==> config.mk <==
export PLATFORM = asap7
export DESIGN_NAME = bow_sprite_ctrl
export DESIGN_NICKNAME = d
export VERILOG_FILES = /design/src/rtl/bow_ctrl_pkg.sv /design/src/rtl/btn_sync.sv /design/src/rtl/bow_sprite_ctrl.sv
export SDC_FILE = /design/constraint.sdc
export NUM_CORES = 1
export LEC_CHECK = 0
export BUFFER_PORTS_ARGS = -buffer_cell BUFx2_ASAP7_75t_R
export CAP_MARGIN = 20
export CELL_PAD_IN_SITES_DETAIL_PLACEMENT = 0
export CELL_PAD_IN_SITES_GLOBAL_PLACEMENT = 2
export CORE_MARGIN = 1.2
export CORE_UTILIZATION = 27
export CORNER = BC
export DETAILED_ROUTE_END_ITERATION = 10
export PLACE_DENSITY = 0.9
export SLEW_MARGIN = 20
export SYNTH_ARGS = -nofsm -noshare
export SYNTH_HDL_FRONTEND = slang
export SYNTH_SLANG_ARGS = --single-unit
==> constraint.sdc <==
# times in ps, capacitances in fF
create_clock -name vga_clk -period 160 [get_ports vga_clk]
set_input_delay 16 -clock vga_clk [delete_from_list [all_inputs] [get_ports vga_clk]]
set_output_delay 16 -clock vga_clk [all_outputs]
set_load 0.5 [all_outputs]
==> src/rtl/bow_ctrl_pkg.sv <==
// Shared types and constants for the bow sprite controller.
package bow_ctrl_pkg;

  typedef enum logic [1:0] {
    ST_IDLE     = 2'd0,
    ST_DRAW     = 2'd1,
    ST_FULL     = 2'd2,
    ST_COOLDOWN = 2'd3
  } bow_state_e;

  localparam int NUM_BOW_FRAMES          = 5;
  localparam int DEFAULT_HOLD_FRAMES     = 6;
  localparam int DEFAULT_COOLDOWN_FRAMES = 15;

  // Last bow frame: fully drawn.
  localparam logic [2:0] FULL_SEL = 3'(NUM_BOW_FRAMES - 1);

endpackage

==> src/rtl/btn_sync.sv <==
// Two-flop synchronizer for an asynchronous level input.
module btn_sync (
  input  logic vga_clk,
  input  logic Reset,
  input  logic btn_raw,
  output logic btn_s
);

  logic btn_meta;

  // Shift the raw level through two flops; both clear on reset.
  always_ff @(posedge vga_clk) begin
    if (Reset) begin
      btn_meta <= 1'b0;
      btn_s    <= 1'b0;
    end else begin
      btn_meta <= btn_raw;
      btn_s    <= btn_meta;
    end
  end

endmodule

==> src/rtl/bow_sprite_ctrl.sv <==
// Bow draw/release controller and sprite compositor.
//
// state       | meaning
// ------------+------------------------------------------------------
// ST_IDLE     | bow at rest (frame 0), waiting for a held button on a tick
// ST_DRAW     | drawing: bow_sel advances every HOLD_FRAMES ticks
// ST_FULL     | fully drawn (frame 4), waiting for release
// ST_COOLDOWN | shot taken, button ignored for COOLDOWN_FRAMES ticks
module bow_sprite_ctrl
  import bow_ctrl_pkg::*;
#(
  parameter int HOLD_FRAMES     = DEFAULT_HOLD_FRAMES,
  parameter int COOLDOWN_FRAMES = DEFAULT_COOLDOWN_FRAMES
) (
  input  logic                                vga_clk,
  input  logic                                Reset,
  input  logic                                fire_btn,
  input  logic                                frame_tick,
  input  logic [NUM_BOW_FRAMES-1:0][11:0]     spr_rgb,
  input  logic [NUM_BOW_FRAMES-1:0]           spr_a,
  output logic [3:0]                          red,
  output logic [3:0]                          green,
  output logic [3:0]                          blue,
  output logic                                a,
  output logic [2:0]                          bow_sel,
  output logic                                arrow_fire,
  output logic [2:0]                          arrow_power
);

  localparam int STG_W = (HOLD_FRAMES > 1) ? $clog2(HOLD_FRAMES) : 1;
  localparam int CD_W  = (COOLDOWN_FRAMES > 1) ? $clog2(COOLDOWN_FRAMES) : 1;
  localparam logic [STG_W-1:0] STG_LAST = STG_W'(HOLD_FRAMES - 1);
  localparam logic [CD_W-1:0]  CD_LAST  = CD_W'(COOLDOWN_FRAMES - 1);

  logic             btn_s;
  bow_state_e       state, state_nxt;
  logic [2:0]       sel_nxt;
  logic [STG_W-1:0] stg_cnt, stg_nxt;
  logic [CD_W-1:0]  cd_cnt, cd_nxt;
  logic [2:0]       power_q, power_nxt;
  logic             fire;

  btn_sync u_btn_sync (
    .vga_clk (vga_clk),
    .Reset   (Reset),
    .btn_raw (fire_btn),
    .btn_s   (btn_s)
  );

  // State, frame select, counters and latched shot power.
  always_ff @(posedge vga_clk) begin
    if (Reset) begin
      state   <= ST_IDLE;
      bow_sel <= 3'd0;
      stg_cnt <= '0;
      cd_cnt  <= '0;
      power_q <= 3'd0;
    end else begin
      state   <= state_nxt;
      bow_sel <= sel_nxt;
      stg_cnt <= stg_nxt;
      cd_cnt  <= cd_nxt;
      power_q <= power_nxt;
    end
  end

  // Next-state logic; everything moves only on frame_tick so the frame never changes mid-scan.
  always_comb begin
    state_nxt = state;
    sel_nxt   = bow_sel;
    stg_nxt   = stg_cnt;
    cd_nxt    = cd_cnt;
    power_nxt = power_q;
    fire      = 1'b0;
    if (frame_tick) begin
      case (state)
        ST_IDLE: begin
          if (btn_s) begin
            state_nxt = ST_DRAW;
            sel_nxt   = 3'd1;
            stg_nxt   = '0;
          end
        end
        ST_DRAW: begin
          if (!btn_s) begin
            fire = 1'b1;
          end else if (stg_cnt >= STG_LAST) begin
            stg_nxt = '0;
            sel_nxt = bow_sel + 3'd1;
            if (sel_nxt >= FULL_SEL) begin
              sel_nxt   = FULL_SEL;
              state_nxt = ST_FULL;
            end
          end else begin
            stg_nxt = stg_cnt + STG_W'(1);
          end
        end
        ST_FULL: begin
          if (!btn_s) fire = 1'b1;
        end
        ST_COOLDOWN: begin
          if (cd_cnt >= CD_LAST) begin
            cd_nxt    = '0;
            state_nxt = ST_IDLE;
          end else begin
            cd_nxt = cd_cnt + CD_W'(1);
          end
        end
        default: state_nxt = ST_IDLE;
      endcase
    end
    if (fire) begin
      power_nxt = bow_sel;
      sel_nxt   = 3'd0;
      stg_nxt   = '0;
      cd_nxt    = '0;
      state_nxt = ST_COOLDOWN;
    end
  end

  // The shot pulse coincides with the releasing tick; reset suppresses it.
  assign arrow_fire  = fire && !Reset;
  assign arrow_power = arrow_fire ? bow_sel : power_q;

  // Registered sprite lookup; transparent pixels are forced black.
  always_ff @(posedge vga_clk) begin
    if (Reset) begin
      {red, green, blue} <= 12'h000;
      a                  <= 1'b0;
    end else begin
      {red, green, blue} <= spr_a[bow_sel] ? spr_rgb[bow_sel] : 12'h000;
      a                  <= spr_a[bow_sel];
    end
  end

endmodule

==> impl_results.md, run 1 <==
- Die outline area: 167 um2
- Synthesized area: 29.8 um2
- CTS max path bufs: 2
- Reg-to-Reg End: blue[1]
- Total power: 0.677 mW
- DR DRC count: 0
- I/O Buffers: 88
- Most frequent cells in the layout: BUFx2, INVx1, NAND2x1, OA211x2, DFFHQNx1
- Clock power frac: 30.5%
- P_sw: 0.174 mW
- First-pass GRT wire length: 1200 um
- Routed wire per std cell: 1.69 um
- Clock slew at reported path FFs: 22 ps
- Hold Path Cell Cnt: 3
- Hold EP: green[1]
- Yosys warnings: 1
- Diode count: 0
- Initial Util: 27.9%
- Number of distinct library cells after synthesis: 28
- Clk_skew: 2.84 ps
- Reg2reg path depth: 7
- Pleak: 31.4 nW
- All-Layer GR Usage: 5.54%
- Final Cell Area: 43.1 um2
- Worst relative slew slack: 86.8%
- Final count of hold timing violations: 0
- Crit path DAT: 167 ps
- RSZ-0062 raised after global routing: true
- Fmax: 5.47 GHz
- Combinational share of power: 25.4%
- Peak supply drop: 5.23 mV
- Setup-failing EPs final: 16
- Internal cell power: 0.502 mW
- Actual slew at the worst max-slew pin: 42.1 ps
- Total Routed Length: 776 um
- Post-layout nets: 451
- Pwr dens: 15700 nW/um2
- Sequential Power Share: 44.1%
- Die Y: 12.9 um
- HP Class: input port to flip-flop
- Sw frac: 25.8%
- Vias in the first global route: 2624
- Seq cells post-synth: 30
- Min Clock Period, post-route: 183 ps
- CP startpoint kind: flip-flop
- R2R Path Start: bow_sel[0]
- Run status: complete, but fails checks
- R2R Setup Slk: -10 ps
- # H-tree levels: 2
- # fillers: 590
- Pin count of the biggest net entering global routing: 20
- Die width: 12.9 um
- Clock Latency Late Sink: 37 ps
- Commonest non-fill, non-tap cell in the layout: BUFx2
- Placement Cell Area: 39.5 um2
- DRT antenna net count: 0
- Gpl congestion: 0.530
- Syn nets: 331
- Max Slew Vio Count: 0
- Wl on M2: 299 um
- CP endpoint kind: output pin
- Max FO, Critical Path: 4
- Worst hold path startpoint: spr_rgb[53]
- Max-cap violations: 0
- Setup CP Type: flip-flop to output pin
- Final Cycle Share: 114%
- Fin cells: 459
- Avg Synthesized Cell Area: 0.114 um2
- Total gr overflow: 0
- CTS Sinks: 30
- Seq/Total Area, Yosys: 29.3%
- Vias post-DR: 2659
- WP data required: 144 ps
- Placed Cells: 435
- WL M4: 96 um
- IO Pins: 89
- Clock root buffer: BUFx2
- Share of layout cells above drive strength 1: 53.3%
- Drt pass-1 iters: 3
- Area growth from synthesis to layout: 44.7%
- Post-Syn Instances: 262
- Initial DRC count: 32
- WL M3: 343 um
- Core Box Area: 107 um2
- TritonCTS clock tree: done
- PnR worst setup slack: -23.0 ps
- Post-DR vias/cell: 5.79
- Num CTS Buffers: 5
- DPL Wire Length: 617 um
- Failing checks: negative setup slack
- Rows: 38
==> cells by family (layout without fill, tap and decap cells) <==
family          after synthesis  in the layout  synth area share (%)
simple gates                 83             83                  26.1
compound gates               79             80                  30.7
buf+inv                      68            188                  12.8
flops                        30             30                  29.3
xor+xnor                      2              2                  1.08
==> Yosys cell counts <==
cell type | instances | area, um2
AND3x1 | 11 | 0.962
BUFx2 | 9 | 0.656
OR4x1 | 2 | 0.204
BUFx4f | 2 | 0.233
OA211x2 | 29 | 3.38
DFFHQNx1 | 30 | 8.75
INVx3 | 1 | 0.0729
OR3x1 | 6 | 0.525
OAI22x1 | 1 | 0.146
AO211x2 | 3 | 0.700
AND4x2 | 9 | 1.05
NOR2x1 | 3 | 0.262
INVx2 | 1 | 0.0583
AND2x4 | 1 | 0.146
OR5x1 | 2 | 0.233
AOI21x1 | 8 | 0.933
AND2x2 | 8 | 0.700
AO31x2 | 1 | 0.233
XNOR2x2 | 1 | 0.160
AND4x1 | 7 | 0.714
OA21x2 | 6 | 0.612
XOR2x2 | 1 | 0.160
BUFx6f | 3 | 0.437
BUFx3 | 2 | 0.175
AO21x1 | 16 | 1.40
OAI21x1 | 15 | 1.75
INVx1 | 50 | 2.19
NAND2x1 | 34 | 2.97
==> per-layer routing <==
layer,vias up,part of all wire (%),global-route usage [%]
M7,-,0,0
M6,0,0,0
M5,0,4.6,1.78
M4,42,12,3.69
M3,141,44,10.2
M2,1344,39,11.6
M1,1132,-,-
==> registers in the layout (all words and copies together) (netlist names) <==
name / count
u_btn_sync.btn_meta: 1
bow_sel: 3
stg_cnt: 3
blue: 4
state: 2
cd_cnt: 4
a: 1
red: 4
power_q: 3
u_btn_sync.btn_s: 1
green: 4
==> critical path: stages, from the launching register on <==
cell and delay, ps:
DFFHQNx1 43, XOR2x2 30, AND2x4 16, AND3x1 21, AOI21x1 7, BUFx3 14
==> worst max-delay path by stage <==
stage	start	endpoint	slack [ps]	depth (start not counted)
3_3_place_gp	bow_sel[0]	green[3]	-7	5
2_1_floorplan	bow_sel[0]	blue[0]	-9	6
3_5_place_dp	bow_sel[0]	blue[2]	-9	5
4_1_cts	state[1]	arrow_power[1]	-24	5
5_1_grt	state[1]	arrow_power[0]	-30	5
6_report	state[1]	arrow_power[1]	-23	5
==> power groups by stage <==
stage / combinational, mW / clock (mW) / sequential [mW]
after global placement: 0.150 / 0 / 0.310
after floorplan: 0.0876 / 0 / 0.310
after CTS: 0.169 / 0.209 / 0.299
final: 0.172 / 0.206 / 0.299
after detailed placement: 0.151 / 0 / 0.310
after global routing: 0.180 / 0.216 / 0.299
==> what timing repair did <==
item	CTS	global route
pin swaps	10	8
cloned	6	0
setup buffers	4	0
endpoints found under the hold margin	2	3
hold buffers	3	3
endpoints found under the setup margin	17	22
gates resized for setup	19	8
==> per-stage QoR <==
stage | worst slack [ps] | TNS [ps] | utilization, % | hold slack (ps)
final | -23.0 | -171 | 40.3 | 1.54
after global routing | -29.5 | -266 | 40.3 | 0.452
after CTS | -24.1 | -149 | 39.9 | 0.769
after detailed placement | -9.40 | -94.9 | 36.9 | 29.1
after global placement | -6.60 | -61.8 | 36.9 | 29.2
after floorplan | -8.72 | -88.4 | - | 11.2
==> cell type report <==
class                   instances  area, um2  share of cell area [%]
well taps                      76       2.22                    5.14
clock buffers                   8      0.787                    1.82
flip-flops and latches         30       8.76                    20.3
inverters                      52       2.33                    5.41
multi-input cells             165       17.8                    41.2
repair buffers                128       11.3                    26.1
Note: power is estimated with default switching activity, not from simulation.
==> run 2, diff against run 1 <==
--- a/config.mk
+++ b/config.mk
@@ -5,15 +5,15 @@
 export SDC_FILE = /design/constraint.sdc
 export NUM_CORES = 1
 export LEC_CHECK = 0
-export BUFFER_PORTS_ARGS = -buffer_cell BUFx2_ASAP7_75t_R
 export CAP_MARGIN = 20
 export CELL_PAD_IN_SITES_DETAIL_PLACEMENT = 0
 export CELL_PAD_IN_SITES_GLOBAL_PLACEMENT = 2
 export CORE_MARGIN = 1.2
-export CORE_UTILIZATION = 27
+export CORE_UTILIZATION = 33
 export CORNER = BC
 export DETAILED_ROUTE_END_ITERATION = 10
-export PLACE_DENSITY = 0.9
+export DONT_BUFFER_PORTS = 1
+export PLACE_DENSITY = 0.88
 export SLEW_MARGIN = 20
 export SYNTH_ARGS = -nofsm -noshare
 export SYNTH_HDL_FRONTEND = slang
==> impl_results.md, run 2 (synthesized netlist as in run 1, its figures left out) <==
- Gpl congestion: 0.543 (+2.4%)
- Max Slew Vio Count: 0 (unchanged)
- All-Layer GR Usage: 6.45% (+0.91 points)
- Failing checks: negative setup slack
- DR DRC count: 0 (unchanged)
- Worst relative slew slack: 82.0% (-4.8 points)
- Post-DR vias/cell: 6.47 (+12%)
- CP endpoint kind: output pin
- Hold Path Cell Cnt: 3 (unchanged)
- Crit path DAT: 158 ps (-9 ps)
- IO Pins: 89 (unchanged)
- Total gr overflow: 0 (unchanged)
- Max-cap violations: 0 (unchanged)
- Rows: 34 (-11%)
- Reg-to-Reg End: red[3]
- Die Y: 11.9 um (-7.8%)
- WP data required: 144 ps (about the same)
- Clk_skew: 2.79 ps (-0.0452 ps)
- Pin count of the biggest net entering global routing: 19 (-5.0%)
- Initial DRC count: 74 (+130%)
- Initial Util: 34.4% (+6.5 points)
- Setup CP Type: flip-flop to output pin
- Vias in the first global route: 2466 (-6.0%)
- First-pass GRT wire length: 1160 um (-3.5%)
- Min Clock Period, post-route: 174 ps (-8.50 ps)
- Final count of hold timing violations: 0 (unchanged)
- Diode count: 0 (unchanged)
- Setup-failing EPs final: 15 (-1)
- Final core utilization: 44.3% (+4.0 points)
- I/O Buffers: 0 (-100%)
- Vias post-DR: 2541 (-4.4%)
- Pleak: 27.9 nW (-11%)
- Share of layout cells above drive strength 1: 44.3% (-9.0 points)
- Die width: 11.9 um (-7.8%)
- Core Box Area: 86.8 um2 (-19%)
- Actual slew at the worst max-slew pin: 57.6 ps (+15.5 ps)
- Placement Cell Area: 33.2 um2 (-16%)
- Reg2reg path depth: 6 (-1)
- Max FO, Critical Path: 4 (unchanged)
- Commonest non-fill, non-tap cell in the layout: INVx1
- Setup_tns: -88.8 ps (+82.4 ps)
- CP startpoint kind: flip-flop
- Final Cycle Share: 109% (-5.3 points)
- CTS max path bufs: 2 (unchanged)
- Worst hold path startpoint: Reset
- R2R Path Start: bow_sel[0]
- Die outline area: 142 um2 (-15%)
- R2R Setup Slk: -6 ps (+4 ps)
- Area growth from synthesis to layout: 28.9%
- Total Routed Length: 755 um (-2.7%)
- Peak supply drop: 5.92 mV (+13%)
- Most frequent cells in the layout: INVx1, BUFx2, NAND2x1, OA211x2, DFFHQNx1
- Num CTS Buffers: 5 (unchanged)
- Worst hold slack: 1.63 ps (+0.0897 ps)
- Run status: complete, but fails checks
- # fillers: 434 (-26%)
- Hold EP: bow_sel[1]
- Drt pass-1 iters: 2 (-1)
- RSZ-0062 raised after global routing: true
- Routed wire per std cell: 1.92 um (+14%)
- PnR worst setup slack: -14.5 ps (+8.50 ps)
- Clock Latency Late Sink: 39 ps (+2 ps)
- Clock root buffer: BUFx2
- DRT antenna net count: 0 (unchanged)
- HP Class: input port to flip-flop
- # H-tree levels: 2 (unchanged)
- CTS Sinks: 30 (unchanged)
- DPL Wire Length: 569 um (-7.7%)
- Post-layout nets: 393 (-13%)
- Final Cell Area: 38.4 um2 (-11%)
- TritonCTS clock tree: done
- Pwr dens: 18800 nW/um2 (+20%)
- Fmax: 5.73 GHz (+4.9%)
- Clock slew at reported path FFs: 25 ps (+3 ps)
run 2: cell types whose count changed in the layout (fill, tap and decap cells not counted), sizes merged:
cell  change
INV       +1
BUF      -59
run 2: through the flow:
step | setup slack, ps | cells | power [mW]
CTS | -13.7 | 385 | 0.714
global placement | -6.14 | 343 | 0.411
detailed placement | -7.59 | 343 | 0.412
finish | -14.5 | 393 | 0.721
global route | -20.0 | 393 | 0.740
floorplan | -8.72 | 262 | 0.398
run 2: cell type report:
type / count / area [um2] / share of cell area [%]
Multi-Input combinational cell: 165 / 17.7 / 46.0
Timing Repair Buffer: 70 / 6.52 / 17.0
Tap cell: 68 / 1.98 / 5.16
Inverter: 52 / 2.36 / 6.15
Clock inverter: 1 / 0.102 / 0.266
Clock buffer: 7 / 1.04 / 2.69
Sequential cell: 30 / 8.76 / 22.8
run 2: critical path: stages (launching register included):
cell      delay (ps)
DFFHQNx1          44
XOR2x2            29
AND2x4            17
AND3x1            21
AOI21x1            8
run 2: repair_timing:
item,CTS,global route
hold endpoints to repair,17,5
setup buffers,5,1
setup endpoints to repair,16,20
resized for setup,9,13
gates cloned,2,2
hold buffers,27,5
pin swaps,13,11
run 2: report_power, final:
| part | internal, mW | total (mW) | switching (mW) |
|---|---|---|---|
| registers | 0.294 | 0.299 | 0.00534 |
| clock network | 0.172 | 0.290 | 0.118 |
| logic | 0.0747 | 0.132 | 0.0572 |
| total | 0.541 | 0.721 | 0.180 |
run 2: worst max path at each step:
stage          startpoint             end  slack [ps]  cells past startpoint
3_3_place_gp   bow_sel[0]          red[3]          -6                      5
3_5_place_dp   bow_sel[0]         blue[2]          -8                      5
2_1_floorplan  bow_sel[0]         blue[0]          -9                      6
4_1_cts          state[1]  arrow_power[1]         -14                      4
6_report         state[0]  arrow_power[1]         -14                      4
5_1_grt          state[0]  arrow_power[1]         -20                      4
run 2: metal layers:
layer  share of wire, %  GRT usage, %  wire, um  up-vias
M7                    0             0         0        -
M6                    0             0         0        0
M5                  4.6          1.69        35        0
M4                   13          4.43        98       46
M3                   46          12.3       344      181
M2                   37          13.2       276     1298
M1                    -             -         -     1016
==> run 3, diff against run 2 <==
--- a/config.mk
+++ b/config.mk
@@ -14,6 +14,7 @@
 export DETAILED_ROUTE_END_ITERATION = 10
 export DONT_BUFFER_PORTS = 1
 export PLACE_DENSITY = 0.88
+export SKIP_LAST_GASP = 1
 export SLEW_MARGIN = 20
 export SYNTH_ARGS = -nofsm -noshare
 export SYNTH_HDL_FRONTEND = slang
==> impl_results.md, run 3 (synthesized netlist as in run 1, its figures left out) <==
- Min Clock Period, post-route: 174 ps (+0.000800 ps)
- Worst relative slew slack: 82.4% (+0.44 points)
- DR DRC count: 0 (unchanged)
- All-Layer GR Usage: 6.45% (about the same)
- Grt M2 use: 13.2% (+0.051 points)
- Reg2reg path depth: 6 (unchanged)
- Clock slew at reported path FFs: 25 ps (about the same)
- Pin count of the biggest net entering global routing: 19 (unchanged)
- Most Crowded Layer GR: M2
- Share of layout cells above drive strength 1: 44.8% (+0.51 points)
- Peak supply drop: 5.93 mV (+0.17%)
- Commonest non-fill, non-tap cell in the layout: INVx1
- Max FO, Critical Path: 4 (unchanged)
- Failing checks: negative setup slack
- Reg-to-Reg End: blue[2]
- Largest delay share family, worst path: flip-flops
- HP Class: input port to flip-flop
- Initial DRC count: 64 (-14%)
- Max-cap violations: 0 (unchanged)
- Gpl congestion: 0.543 (unchanged)
- Pwr dens: 18600 nW/um2 (-0.68%)
- DRT antenna net count: 0 (unchanged)
- Max Slew Vio Count: 0 (unchanged)
- Pleak: 28.6 nW (+2.2%)
- IO Pins: 89 (unchanged)
- Total Routed Length: 754 um (-0.13%)
- Num CTS Buffers: 5 (unchanged)
- Rows: 34 (unchanged)
- Diode count: 0 (unchanged)
- Worst path max stage delay: 44 ps (about the same)
- Area growth from synthesis to layout: 30.0%
- Most frequent cells in the layout: INVx1, BUFx2, NAND2x1, OA211x2, DFFHQNx1
- Core Box Area: 86.8 um2 (unchanged)
- PnR worst setup slack: -14.5 ps (-0.000800 ps)
- Hold EP: bow_sel[1]
- CTS max path bufs: 2 (unchanged)
- Drt pass-1 iters: 3 (+1)
- Setup-failing EPs final: 19 (+4)
- Run status: complete, but fails checks
- Vias in the first global route: 2473 (+0.28%)
- R2R Path Start: bow_sel[0]
- Clock root buffer: BUFx2
- R2R Setup Slk: -13 ps (-7 ps)
- Setup_tns: -175 ps (-85.8 ps)
- Fmax: 5.73 GHz (about the same)
- Hold Path Cell Cnt: 3 (unchanged)
- I/O Buffers: 0 (unchanged)
- Worst hold path startpoint: Reset
- Grt M4 use: 4.43% (unchanged)
- DPL Wire Length: 569 um (unchanged)
- Final Cycle Share: 109% (about the same)
- First-pass GRT wire length: 1160 um (about the same)
- Vias post-DR: 2543 (+0.079%)
- Clk_skew: 3.30 ps (+0.508 ps)
- CP endpoint kind: output pin
- Clock Latency Late Sink: 39 ps (about the same)
- Final count of hold timing violations: 0 (unchanged)
- Routed wire per std cell: 1.90 um (-0.89%)
- TritonCTS clock tree: done
- Actual slew at the worst max-slew pin: 56.2 ps (-1.42 ps)
- CP startpoint kind: flip-flop
- CP Buf/Inv Count: 0 (unchanged)
- Die Y: 11.9 um (unchanged)
- GR Util M3: 12.2% (-0.022 points)
- Post-DR vias/cell: 6.42 (-0.68%)
- Final core utilization: 44.7% (+0.37 points)
- Die outline area: 142 um2 (unchanged)
- Crit path DAT: 158 ps (about the same)
- Die width: 11.9 um (unchanged)
- Total gr overflow: 0 (unchanged)
- # H-tree levels: 2 (unchanged)
- Crit-path cells: XOR2x2 > AND2x4 > AND3x1 > AOI21x1
- Post-layout nets: 396 (+0.76%)
- Setup CP Type: flip-flop to output pin
- # fillers: 435 (+0.23%)
- Slowest CP cell: DFFHQNx1
- CTS Sinks: 30 (unchanged)
- RSZ-0062 raised after global routing: true
- Initial Util: 34.4% (unchanged)
- WP data required: 144 ps (about the same)
-- run 3: final cells by class --
| cell class | count | area [um2] | share of cell area (%) |
|---|---|---|---|
| flip-flops and latches | 30 | 8.76 | 22.6 |
| multi-input cells | 165 | 17.7 | 45.6 |
| clock inverters | 1 | 0.102 | 0.263 |
| repair buffers | 73 | 6.84 | 17.6 |
| clock buffers | 7 | 1.04 | 2.67 |
| well taps | 68 | 1.98 | 5.12 |
| inverters | 52 | 2.36 | 6.09 |
-- run 3: report_power, final --
group | internal, mW | switching [mW] | leakage [nW]
registers | 0.294 | 0.00505 | 4.95
logic | 0.0762 | 0.0577 | 22.6
clock network | 0.172 | 0.117 | 0.984
total | 0.542 | 0.180 | 28.6
-- run 3: worst max-delay path by stage --
stage / startpoint / endpoint / slack, ps / cells past startpoint
finish: state[0] / arrow_power[1] / -14 / 4
detailed placement: bow_sel[0] / blue[2] / -8 / 5
floorplan: bow_sel[0] / blue[0] / -9 / 6
CTS: state[1] / arrow_power[1] / -14 / 4
global route: state[0] / arrow_power[1] / -20 / 4
global placement: bow_sel[0] / red[3] / -6 / 5
-- run 3: what timing repair did --
item | in CTS | in global routing
pin swaps | 11 | 14
setup buffers | 5 | 3
endpoints found under the hold margin | 17 | 5
resized for setup | 8 | 13
hold buffers | 27 | 5
cloned | 2 | 3
endpoints found under the setup margin | 16 | 20
-- run 3: stage by stage --
step,setup slack (ps),instances,total power [mW],area (um2),hold WS (ps)
finish,-14.5,396,0.722,38.8,1.77
global route,-20.0,396,0.742,38.8,0.817
detailed placement,-7.59,343,0.412,33.2,12.2
floorplan,-8.72,262,0.398,29.8,11.2
CTS,-13.7,385,0.714,37.3,0.222
global placement,-6.14,343,0.411,33.2,12.1
-- run 3: worst register-to-register path, stage delays in order (launching register included) --
cell and delay (ps):
DFFHQNx2 48, BUFx6f 17, BUFx6f 14, AND2x4 14
AO211x2 20, AO31x2 24, AND4x2 29
-- run 3: per-layer routing --
layer | wire, um | vias up
M1 | - | 1022
M2 | 273 | 1291
M3 | 346 | 185
M4 | 99 | 45
M5 | 34 | 0
M6 | 0 | 0
M7 | 0 | -
